<file path="config.mk">
export PLATFORM = ihp-sg13g2
export DESIGN_NAME = cache_mem_arbiter
export DESIGN_NICKNAME = d
export VERILOG_FILES = /design/src/rtl/cpu_types_pkg.sv /design/src/rtl/arb_watchdog.sv /design/src/rtl/cache_mem_arbiter.sv
export SDC_FILE = /design/constraint.sdc
export NUM_CORES = 1
export LEC_CHECK = 0
export BUFFER_PORTS_ARGS = -buffer_cell sg13g2_buf_1
export CAP_MARGIN = 20
export CORE_AREA = 24 24 141 144
export CTS_BUF_LIST = sg13g2_buf_4
export DETAILED_ROUTE_END_ITERATION = 10
export DIE_AREA = 0 0 165 168
export GPL_TIMING_DRIVEN = 0
export PLACE_DENSITY = 0.59
export SKIP_LAST_GASP = 1
export SLEW_MARGIN = 20
export SYNTH_ARGS = -nofsm -noshare
export SYNTH_HDL_FRONTEND = slang
export SYNTH_HIERARCHICAL = 1
export SYNTH_SLANG_ARGS = --single-unit
</file>
<file path="constraint.sdc">
create_clock -name CLK -period 1.6 [get_ports CLK]
set_input_delay 0.16 -clock CLK [delete_from_list [all_inputs] [get_ports CLK]]
set_output_delay 0.16 -clock CLK [all_outputs]
set_load 0.01 [all_outputs]
</file>
<file path="src/rtl/cpu_types_pkg.sv">
// Shared types for the pipelined core's memory-side blocks.
// Covers the RAM handshake encoding and the cache/RAM arbiter state.
package cpu_types_pkg;

    localparam int WORD_W = 32;

    typedef logic [WORD_W-1:0] word_t;

    typedef enum logic [1:0] {
        FREE   = 2'd0,
        BUSY   = 2'd1,
        ACCESS = 2'd2,
        ERROR  = 2'd3
    } ramstate_t;

    typedef enum logic [1:0] {
        IDLE  = 2'd0,
        DSERV = 2'd1,
        ISERV = 2'd2
    } arb_state_t;

endpackage

</file>
<file path="src/rtl/arb_watchdog.sv">
// Service-time watchdog for the cache/RAM arbiter: counts cycles spent
// in a service state and flags when the limit is reached.
module arb_watchdog #(
    parameter int TIMEOUT = 255
) (
    input  logic CLK,
    input  logic RST,
    input  logic clear,
    input  logic count_en,
    output logic expired
);

    localparam int TW = $clog2(TIMEOUT + 1);
    localparam logic [TW-1:0] TLIMIT = TW'(TIMEOUT);

    logic [TW-1:0] timer;

    // Holds at the limit so a stalled requester can never wrap the count.
    always_ff @(posedge CLK or posedge RST) begin
        if (RST) begin
            timer <= '0;
        end else if (clear) begin
            timer <= '0;
        end else if (count_en && !expired) begin
            timer <= timer + TW'(1);
        end
    end

    assign expired = (timer == TLIMIT);

endmodule

</file>
<file path="src/rtl/cache_mem_arbiter.sv">
// Arbitrates the single RAM port between the icache miss path and the
// dcache miss/writeback path; data wins unless fetch has been starved.
module cache_mem_arbiter
    import cpu_types_pkg::*;
#(
    parameter int STARVE_MAX = 4,
    parameter int TIMEOUT    = 255,
    parameter int AW         = 32
) (
    input  logic          CLK,
    input  logic          RST,
    input  logic          iREN,
    input  logic [AW-1:0] iaddr,
    output logic [AW-1:0] iload,
    output logic          iwait,
    input  logic          dREN,
    input  logic          dWEN,
    input  logic [AW-1:0] daddr,
    input  logic [AW-1:0] dstore,
    output logic [AW-1:0] dload,
    output logic          dwait,
    output logic          ramREN,
    output logic          ramWEN,
    output logic [AW-1:0] ramaddr,
    output logic [AW-1:0] ramstore,
    input  logic [AW-1:0] ramload,
    input  logic [1:0]    ramstate,
    output logic          bus_error
);

    localparam int SW = $clog2(STARVE_MAX + 1);
    localparam logic [SW-1:0] STREAK_SAT = SW'(STARVE_MAX);

    arb_state_t    state;
    logic [SW-1:0] streak;
    ramstate_t     rs;
    logic          d_req;
    logic          serv_req;
    logic          expired;
    logic          timed_out;
    logic          finish;
    logic          set_error;

    assign rs    = ramstate_t'(ramstate);
    assign d_req = dREN | dWEN;

    // The request belonging to whoever currently holds the grant.
    always_comb begin
        serv_req = 1'b0;
        unique case (state)
            DSERV:   serv_req = d_req;
            ISERV:   serv_req = iREN;
            default: serv_req = 1'b0;
        endcase
    end

    assign timed_out = (state != IDLE) && expired && (rs != ACCESS) && (rs != ERROR);
    assign finish    = serv_req && ((rs == ACCESS) || (rs == ERROR) || timed_out);
    assign set_error = ((state == DSERV) && dREN && dWEN)
                     || (serv_req && ((rs == ERROR) || timed_out));

    arb_watchdog #(
        .TIMEOUT (TIMEOUT)
    ) u_watchdog (
        .CLK      (CLK),
        .RST      (RST),
        .clear    (state == IDLE),
        .count_en (state != IDLE),
        .expired  (expired)
    );

    // NOTE: state registers use non-blocking assignments so every flop samples pre-edge values.
    always_ff @(posedge CLK or posedge RST) begin
        if (RST) begin
            state     <= IDLE;
            streak    <= '0;
            bus_error <= 1'b0;
        end else begin
            if (set_error) begin
                bus_error <= 1'b1;
            end
            unique case (state)
                IDLE: begin
                    if (d_req && !(iREN && (streak == STREAK_SAT))) begin
                        state  <= DSERV;
                        streak <= iREN ? streak + SW'(1) : '0;
                    end else if (iREN) begin
                        state  <= ISERV;
                        streak <= '0;
                    end
                end
                DSERV, ISERV: begin
                    if (!serv_req || finish) begin
                        state <= IDLE;
                    end
                end
                default: state <= IDLE;
            endcase
        end
    end

    // NOTE: every output gets a default first so no latch is inferred.
    always_comb begin
        ramREN   = 1'b0;
        ramWEN   = 1'b0;
        ramaddr  = '0;
        ramstore = '0;
        iwait    = 1'b1;
        dwait    = 1'b1;
        iload    = '0;
        dload    = '0;
        unique case (state)
            DSERV: begin
                ramaddr  = daddr;
                ramstore = dstore;
                ramWEN   = dWEN;
                ramREN   = dREN & ~dWEN;
                dload    = timed_out ? '0 : ramload;
                dwait    = ~finish;
            end
            ISERV: begin
                ramaddr = iaddr;
                ramREN  = iREN;
                iload   = timed_out ? '0 : ramload;
                iwait   = ~finish;
            end
            default: ;
        endcase
    end

endmodule

</file>
==> results of run 1 <==
stage by stage:
stage / total power (uW) / utilization, %
3_5_place_dp: 2520 / 38.5
6_report: 2670 / 39.5
4_1_cts: 2670 / 39.0
2_1_floorplan: 1720 / -
5_1_grt: 2890 / 39.5
3_3_place_gp: 2420 / 37.6
critical path: cells and delay by family (launching register included):
| kind | cells | cell delay [ns] |
|---|---|---|
| simple gates | 5 | 0.60 |
| buf+inv | 4 | 0.36 |
| flops | 1 | 0.21 |
metal layers:
metal,track usage [%],wire length (um),up-vias
Metal2,18.1,8630,1333
Metal3,11.2,7480,32
Metal5,0,0,-
Metal1,-,-,1512
Metal4,0,180,0
synth_stat cells:
cell	n	area, sq um
a21o_1	2	25.4
a21oi_1	13	118
a221oi_1	3	43.5
a22oi_1	32	347
and2_1	102	925
and2_2	1	10.9
and3_1	2	25.4
and3_2	1	12.7
and4_1	3	43.5
buf_1	4	29.0
buf_2	7	63.5
buf_4	1	14.5
buf_8	9	212
dfrbpq_1	14	686
inv_1	39	212
inv_2	1	7.26
nand2_1	5	36.3
nand2_2	2	21.8
nand2b_1	5	45.4
nand3_1	3	27.2
nand3b_1	2	25.4
nand4_1	2	21.8
nor2_1	6	43.5
nor2b_1	6	54.4
nor3_1	3	27.2
nor4_1	1	10.9
o21ai_1	8	72.6
or2_1	4	36.3
final timing paths:
kind / slack (ns) / start / cells after the start / endpoint
worst max-delay path: 0.09 / u_watchdog/timer[5] / 9 / dload[24]
worst min-delay path: 0.24 / ramstate[0] / 3 / bus_error
worst max register to register: 0.52 / state[1] / 5 / u_watchdog/timer[7]
worst min register to register: 0.31 / bus_error / 2 / bus_error
max in group asynchronous: 1.19 / RST / 2 / u_watchdog/timer[1]
min in group asynchronous: 0.35 / RST / 2 / bus_error
area by class of cell:
type | instances | share of cell area, %
timing repair buffer | 292 | 39.6
inverter | 40 | 4.07
multi-input combinational | 206 | 36.7
sequential | 14 | 12.9
clock buffer | 3 | 0.808
buffer | 21 | 5.92
logic make-up after synthesis:
family / after synthesis / synth area share, %
buf+inv: 61 / 16.8
compound gates: 58 / 19.0
flops: 14 / 21.4
simple gates: 148 / 42.8
power by group:
part           switching [uW]  total, uW  internal (uW)
combinational            1020       1890            865
sequential               63.8        641            577
clock                    71.2        141           69.3
total                    1160       2670           1510
state kept, by name (all words and copies together) (netlist names):
register,cells
streak,3
state,2
u_watchdog/timer,8
bus_error,1
timing repair:
action / in CTS / in global routing
resized for setup: 9 / 5
setup buffers: 2 / 6
hold endpoints to repair: 0 / 0
pin swaps: 1 / 0
endpoints found under the setup margin: 50 / 61
==> impl_metrics.json, run 1 <==
{
  "status": "finished, final reports clean",
  "critPathMaxFanout": 8,
  "ir_worst_vdd_v": 0.00497,
  "dp_slack_ns": 0.0846,
  "cts_max_level": 1,
  "num_vias": 2877,
  "multi_input_area_sq_um": 1980,
  "worstPathCellList": "and3_2 -> and4_1 -> nand2b_2 -> and2_1 -> buf_8 -> buf_8 -> buf_2 -> and2_1 -> buf_1",
  "final_common_cell": "buf_1",
  "first_pass_iters": 4,
  "crit_type": "reg2out",
  "start_util_pct": 23.4,
  "period_minus_slack_ns": 1.51,
  "synth.distinct_cells": 28,
  "clockBufferDepth": 2,
  "slew_violations": 0,
  "ant_nets": 0,
  "overflow": 0,
  "fin_crit_sh_pct": 94.4,
  "hold_viol": 0,
  "avgSynthCellArea_sq_um": 11.4,
  "ioPinCount": 268,
  "fillCellCount": 943,
  "grt_antenna_before_repair": 0,
  "skew_ns": 0.00238,
  "gp_congestion": 0.644,
  "setup_viol": 0,
  "port_buffers": 267,
  "layout_common_cells": "287 x buf_1, 102 x and2_1, 39 x inv_1",
  "core_region_area_sq_um": 13700,
  "remaining_drc_errors": 0,
  "insertedDiodeCount": 0,
  "layout-drive-gt1-share_pct": 6.77,
  "maxSlewHeadroom_pct": 91.1,
  "place_area_sq_um": 5260,
  "die_area_sq_um": 27700,
  "wire_per_inst_um": 28.3,
  "clk_latency_ns": 0.17,
  "hold_path.class": "in2reg",
  "fin_cells": 576,
  "arrival_ns": 1.35,
  "syn_nets": 416,
  "ys_seq_area_share_pct": 21.4,
  "final_area_sq_um": 5390,
  "seq_area_sq_um": 693,
  "critPathLaunchType": "flop",
  "grt_max_degree": 9,
  "max_slew.worst_pin.slew_ns": 0.224,
  "fmax_mhz": 662,
  "ys_warn_count": 4,
  "synth_cells": 281,
  "finalSetupTns_ns": 0,
  "cts_tree": "built",
  "cts_sinks": 14,
  "cp_slowest_cell": "dfrbpq_1",
  "track_usage_pct": 7.16,
  "end_kind": "primary output",
  "critical_path.max_stage_delay_ns": 0.21,
  "hpwlAfterDp_um": 14900,
  "via_per_inst": 4.99,
  "max_cap_violations": 0,
  "grt_first_pass_wirelength_um": 21900,
  "hold_buffers": 0,
  "holdWs_ns": 0.239,
  "layout_setup_ws_ns": 0.0894,
  "path_clk_slew_ns": 0.05,
  "die_x_um": 165,
  "dp.cells": 565,
  "cts-root-buf": "buf_4",
  "netlist_area_sq_um": 3200,
  "synth.ff_latch_count": 14,
  "wirelength_um": 16300,
  "grt_pass1_vias": 2738,
  "drv_fanout": 0,
  "tapCellCount": 0,
  "rows": 31,
  "p_per_area_nw_per_um2": 495,
  "die_h_um": 168,
  "grt_setup_unrepaired": "no",
  "p_leak_uw": 0.536,
  "area_growth_pct": 68.5,
  "numCtsBuffers": 3,
  "drt_iter0_drc": 146,
  "cp_data_required_time_ns": 1.44,
  "nets": 713
}
No activity file was read; power rests on OpenSTA's default activity.
==> inputs of run 2 (changes only) <==
--- a/config.mk
+++ b/config.mk
@@ -12,7 +12,6 @@
 export DETAILED_ROUTE_END_ITERATION = 10
 export DIE_AREA = 0 0 165 168
 export GPL_TIMING_DRIVEN = 0
-export PLACE_DENSITY = 0.59
 export SKIP_LAST_GASP = 1
 export SLEW_MARGIN = 20
 export SYNTH_ARGS = -nofsm -noshare
==> run 2 against run 1 <==
Effect of this change: first-iteration DRC count increased by 36%; cell area increased by 1.7%; combinational power about the same; sequential share of layout area decreased by 0.18 points; maximum frequency decreased by 1.2%; clock skew decreased by 0.00085 ns; critical path depth increased by 1; via count increased by 3.3%; final cell count increased by 1.6%; register-to-register slack got worse by 0.43 ns.
==> impl_metrics.json, run 2 (synthesized netlist as in run 1, its figures left out) <==
{
  "nets": 722,
  "start_util_pct": 23.4,
  "drv_fanout": 0,
  "post-route-util_pct": 40.1,
  "min_path_cells": 3,
  "cts_max_level": 1,
  "cts_tree": "built",
  "hold_path.class": "in2reg",
  "track_usage_pct": 7.41,
  "crit_type": "reg2out",
  "reg2reg_depth": 15,
  "top_register": "u_watchdog/timer",
  "die_h_um": 168,
  "via_per_inst": 5.08,
  "p_per_area_nw_per_um2": 488,
  "end_kind": "primary output",
  "switching_power_uw": 1150,
  "fin_crit_sh_pct": 95.6,
  "reg_top3": "u_watchdog/timer x8, streak x3, state x2",
  "min_from": "ramstate[0]",
  "setup_viol": 0,
  "core_region_area_sq_um": 13700,
  "grt_max_degree": 9,
  "max_cap_violations": 0,
  "wirelength_um": 16800,
  "grt_antenna_before_repair": 0,
  "die_area_sq_um": 27700,
  "cts_sinks": 14,
  "hold_buffers": 0,
  "arrival_ns": 1.37,
  "intPower_uw": 1520,
  "rrSetupSlack_ns": 0.09,
  "swShare_pct": 43.0,
  "critPathMaxFanout": 8,
  "die_x_um": 165,
  "clock_power_share_pct": 5.2,
  "period_minus_slack_ns": 1.53,
  "drt_iter0_drc": 198,
  "area_growth_pct": 71.3,
  "num_vias": 2971,
  "hold_end": "bus_error",
  "r2r_start": "u_watchdog/timer[5]",
  "clk_latency_ns": 0.17,
  "cp_data_required_time_ns": 1.44,
  "ioPinCount": 268,
  "remaining_drc_errors": 0,
  "grt_setup_unrepaired": "yes",
  "layout_common_cells": "295 x buf_1, 102 x and2_1, 39 x inv_1",
  "skew_ns": 0.00153,
  "port_buffers": 267,
  "power_frac_seq_pct": 24.0,
  "max_slew.worst_pin.slew_ns": 0.217,
  "ant_nets": 0,
  "gp_congestion": 0.625,
  "status": "finished, final reports clean",
  "p_leak_uw": 0.542,
  "path_clk_slew_ns": 0.05,
  "fmax_mhz": 654,
  "final_common_cell": "buf_1",
  "grt_first_pass_wirelength_um": 22600,
  "first_pass_iters": 4,
  "largest_reg_flops": 8,
  "maxSlewHeadroom_pct": 91.3,
  "hpwlAfterDp_um": 15300,
  "rows": 31,
  "layout-drive-gt1-share_pct": 7.01,
  "ir_worst_vdd_v": 0.00947,
  "critPathLaunchType": "flop",
  "grt_pass1_vias": 2850,
  "p_comb_share_pct": 70.9,
  "cts-root-buf": "buf_4",
  "insertedDiodeCount": 0,
  "wire_per_inst_um": 28.8,
  "overflow": 0,
  "hold_viol": 0,
  "clockBufferDepth": 2,
  "worstReg2RegEnd": "bus_error",
  "total_power_uw": 2670,
  "slew_violations": 0,
  "tapCellCount": 0,
  "numCtsBuffers": 3
}
[run 2: changes by cell type in the layout (fill, tap and decap cells not counted), sizes merged]
| cell | delta |
|---|---|
| buf | +9 |
[run 2: worst max path at each step]
stage                              from  slack, ns   endpoint  cells after the start
floorplan           u_watchdog/timer[6]       0.48  dload[10]                      7
global placement    u_watchdog/timer[3]       0.26  dload[30]                      8
detailed placement  u_watchdog/timer[3]       0.05  dload[30]                      9
CTS                 u_watchdog/timer[3]     -0.002  dload[30]                      9
global route        u_watchdog/timer[3]      -0.01  bus_error                     15
finish              u_watchdog/timer[5]       0.07   iload[5]                     10
[run 2: routing by layer]
| layer | track usage [%] | vias to the layer above | wire length (um) |
|---|---|---|---|
| Metal5 | 0.130 | - | 76 |
| Metal4 | 0.209 | 4 | 468 |
| Metal3 | 11.0 | 101 | 7190 |
| Metal1 | - | 1530 | - |
| Metal2 | 19.1 | 1336 | 9110 |
[run 2: metrics by stage]
step	hold WS [ns]	std cells	setup TNS, ns	worst slack, ns	instance area, sq um
after floorplan	0.278	281	0	0.481	3200
after global placement	0.292	548	0	0.256	5140
after detailed placement	0.289	565	0	0.0544	5260
after CTS	0.241	579	-0.00208	-0.00208	5400
after global routing	0.256	585	-0.0206	-0.0112	5480
final	0.249	585	0	0.0706	5480
[run 2: power groups by stage]
stage	registers, uW	clock network [uW]	logic (uW)
finish	641	138	1890
global route	652	154	2080
CTS	639	142	1890
detailed placement	646	0	1870
global placement	642	0	1770
floorplan	628	0	1090
[run 2: layout make-up]
type	count	area, sq um
multi-input cells	206	1980
repair buffers	301	2220
fillers	896	8180
clock buffers	3	43.5
flip-flops and latches	14	695
plain buffers	21	319
inverters	40	220
[run 2: timing repair]
action	CTS	global route
gates cloned	0	0
gates resized for setup	8	10
pin swaps	2	2
endpoints found under the setup margin	49	65
setup buffers	11	6
[run 2: critical path, stage by stage, from the launching register on]
cell and delay (ns):
dfrbpq_2 0.20, and3_2 0.15, and4_1 0.19, nand2b_2 0.06, buf_4 0.08, and2_1 0.08
buf_8 0.09, buf_8 0.07, buf_2 0.10, and2_1 0.08, buf_1 0.10
==> inputs of run 3 (changes only) <==
--- a/config.mk
+++ b/config.mk
@@ -5,12 +5,13 @@
 export SDC_FILE = /design/constraint.sdc
 export NUM_CORES = 1
 export LEC_CHECK = 0
-export BUFFER_PORTS_ARGS = -buffer_cell sg13g2_buf_1
+export ABC_AREA = 1
+export BUFFER_PORTS_ARGS = -buffer_cell sg13g2_buf_2
 export CAP_MARGIN = 20
-export CORE_AREA = 24 24 141 144
+export CORE_AREA = 18 18 151 154
 export CTS_BUF_LIST = sg13g2_buf_4
 export DETAILED_ROUTE_END_ITERATION = 10
-export DIE_AREA = 0 0 165 168
+export DIE_AREA = 0 0 169 172
 export GPL_TIMING_DRIVEN = 0
 export SKIP_LAST_GASP = 1
 export SLEW_MARGIN = 20
==> run 3 against run 2 <==
Effect of this change: the flow now finishes with violations (setup timing); clock skew decreased by 0.0013 ns; total power up 15%; die area rose by 4.9%; utilization grew 2.3 points; largest cell class unchanged; clock power hardly changed; register-to-register slack got worse by 0.10 ns; synthesized area rose by 29%; final cell count increased by 20%; non-clock buffer count increased by 18; maximum frequency shrank 5.7%; worst hold slack got worse by 0.067 ns.
==> impl_metrics.json, run 3 <==
{
  "drt_iter0_drc": 137,
  "worstReg2RegEnd": "u_watchdog/timer[4]",
  "intPower_uw": 1630,
  "critPathLaunchType": "flop",
  "netlist_area_sq_um": 4140,
  "maxSlewHeadroom_pct": 89.8,
  "ant_nets": 0,
  "hold_buffers": 0,
  "max_slew.worst_pin.slew_ns": 0.256,
  "status": "finished, violations left",
  "reg2reg_depth": 18,
  "die_area_sq_um": 29100,
  "fin_crit_sh_pct": 101,
  "ir_worst_vdd_v": 0.00551,
  "wire_per_inst_um": 25.2,
  "port_buffers": 267,
  "muxShareOfSynthArea_pct": 0,
  "layout_common_cells": "285 x buf_2, 82 x inv_1, 71 x nand2_1",
  "hpwlAfterDp_um": 15300,
  "synth_top_cell_area_share_pct": 24.5,
  "track_usage_pct": 7.70,
  "cts_max_level": 1,
  "p_per_area_nw_per_um2": 412,
  "grt_pass1_vias": 3420,
  "slew_violations": 0,
  "final_common_cell": "buf_2",
  "min_from": "ramstate[0]",
  "rows": 35,
  "p_leak_uw": 0.680,
  "max_cap_violations": 0,
  "synth_simple_gate_area_share_pct": 54.9,
  "synth-compound-area-share_pct": 9.12,
  "drv_fanout": 0,
  "gp_congestion": 0.611,
  "num_vias": 3415,
  "clock_power_share_pct": 4.6,
  "layout-drive-gt1-share_pct": 55.3,
  "first_pass_iters": 4,
  "period_minus_slack_ns": 1.62,
  "via_per_inst": 4.88,
  "critPathMaxFanout": 8,
  "grt_setup_unrepaired": "yes",
  "setup_viol": 28,
  "synth_top_area_cell": "nor3_2",
  "rrSetupSlack_ns": -0.01,
  "swShare_pct": 46.9,
  "insertedDiodeCount": 0,
  "cp_data_required_time_ns": 1.44,
  "numCtsBuffers": 3,
  "skew_ns": 0.000223,
  "worstSetupStartpoint": "u_watchdog/timer[1]",
  "wirelength_um": 17700,
  "violations": "setup timing",
  "synth_cells": 381,
  "clk_latency_ns": 0.17,
  "syn_nets": 516,
  "cts_tree": "built",
  "fmax_mhz": 617,
  "hold_path.class": "in2reg",
  "path_clk_slew_ns": 0.05,
  "largest_reg_flops": 8,
  "ys.flop_type": "dfrbpq_1",
  "switching_power_uw": 1440,
  "ioPinCount": 268,
  "synth_comb_area_leader": "simple AND/OR/NAND/NOR gates",
  "synthXorXnorAreaFrac_pct": 0.351,
  "endpoint": "iload[16]",
  "power_frac_seq_pct": 20.2,
  "arrival_ns": 1.46,
  "cts-root-buf": "buf_4",
  "remaining_drc_errors": 0,
  "r2r_start": "u_watchdog/timer[1]",
  "die_x_um": 169,
  "reg_top3": "u_watchdog/timer x8, streak x3, state x2",
  "post-route-util_pct": 42.4,
  "core_region_area_sq_um": 17500,
  "grt_first_pass_wirelength_um": 25000,
  "overflow": 0,
  "tapCellCount": 0,
  "p_comb_share_pct": 75.2,
  "holdWs_ns": 0.182,
  "layout_setup_ws_ns": -0.0220,
  "dp_slack_ns": -0.522,
  "cts_sinks": 14,
  "ys_warn_count": 4,
  "synth.ff_latch_count": 14,
  "avgSynthCellArea_sq_um": 10.9,
  "area_growth_pct": 79.7,
  "die_h_um": 172,
  "synth_commonest_cells": "83 x inv_1, 71 x nand2_1, 62 x nor3_2",
  "grt_max_degree": 9,
  "hold_viol": 0,
  "nets": 837,
  "end_kind": "primary output",
  "clockBufferDepth": 2,
  "ys_seq_area_share_pct": 16.6,
  "yosysMostFrequentCell": "inv_1",
  "grt_antenna_before_repair": 0,
  "start_util_pct": 23.6,
  "synth.distinct_cells": 22,
  "top_register": "u_watchdog/timer",
  "crit_type": "reg2out",
  "synthTopCellsByArea": "nor3_2 24%, dfrbpq_1 17%, nand2_1 12%"
}
run 3: per-layer routing:
metal   wire length, um  vias to the layer above  GRT usage, %
Metal5                4                        -             0
Metal4              356                        2             0
Metal3             8450                       63          12.9
Metal2             8840                     1529          18.6
Metal1                -                     1821             -
run 3: worst min-delay path by stage:
stage,endpoint,cells past startpoint,slack (ns)
6_report,bus_error,3,0.18
5_1_grt,state[1],3,0.20
4_1_cts,bus_error,3,0.18
3_5_place_dp,u_watchdog/timer[7],2,0.29
3_3_place_gp,u_watchdog/timer[7],2,0.28
2_1_floorplan,u_watchdog/timer[7],2,0.26
run 3: power by group through the flow:
stage	Combinational, uW	Clock [uW]	Sequential [uW]
final	2310	141	619
after global routing	2540	156	624
after CTS	2310	143	618
after detailed placement	2280	0	624
after global placement	2170	0	623
after floorplan	1170	0	612
run 3: final cells by class:
class                           count  area [sq um]
Buffer                             24           417
Sequential cell                    14           691
Timing Repair Buffer              316          3140
Inverter                           84           461
Multi-Input combinational cell    259          2680
Fill cell                        1187         10100
Clock buffer                        3          43.5
run 3: critical path: stages (launching register included):
cell,delay [ns]
dfrbpq_2,0.20
nand3_1,0.11
nor3_2,0.10
nand4_1,0.17
inv_1,0.07
inv_2,0.04
nor3_2,0.12
buf_8,0.11
buf_16,0.08
buf_8,0.08
buf_16,0.07
nor3_2,0.03
buf_2,0.10
run 3: logic make-up (layout without fill, tap and decap cells):
family | count (synthesis) | after routing
AO/OA/AOI/OAI | 41 | 41
XOR/XNOR | 1 | 1
buffers and inverters | 108 | 427
flip-flops | 14 | 14
AND/OR/NAND/NOR | 217 | 217
run 3: timing repair:
item                                    in CTS  in global routing
hold endpoints to repair                     0                  0
endpoints found under the setup margin      68                 85
setup buffers                               24                  3
pin swaps                                   11                  9
cloned                                       0                  0
gates resized for setup                     38                 12
run 3: through the flow:
step	cells	TNS (ns)	cell area [sq um]	power (uW)
global placement	648	-0.0179	6560	2790
global route	700	-7.22	7440	3320
floorplan	381	0	4140	1780
CTS	700	-1.64	7280	3070
finish	700	-0.276	7440	3070
detailed placement	675	-21.20	6760	2900
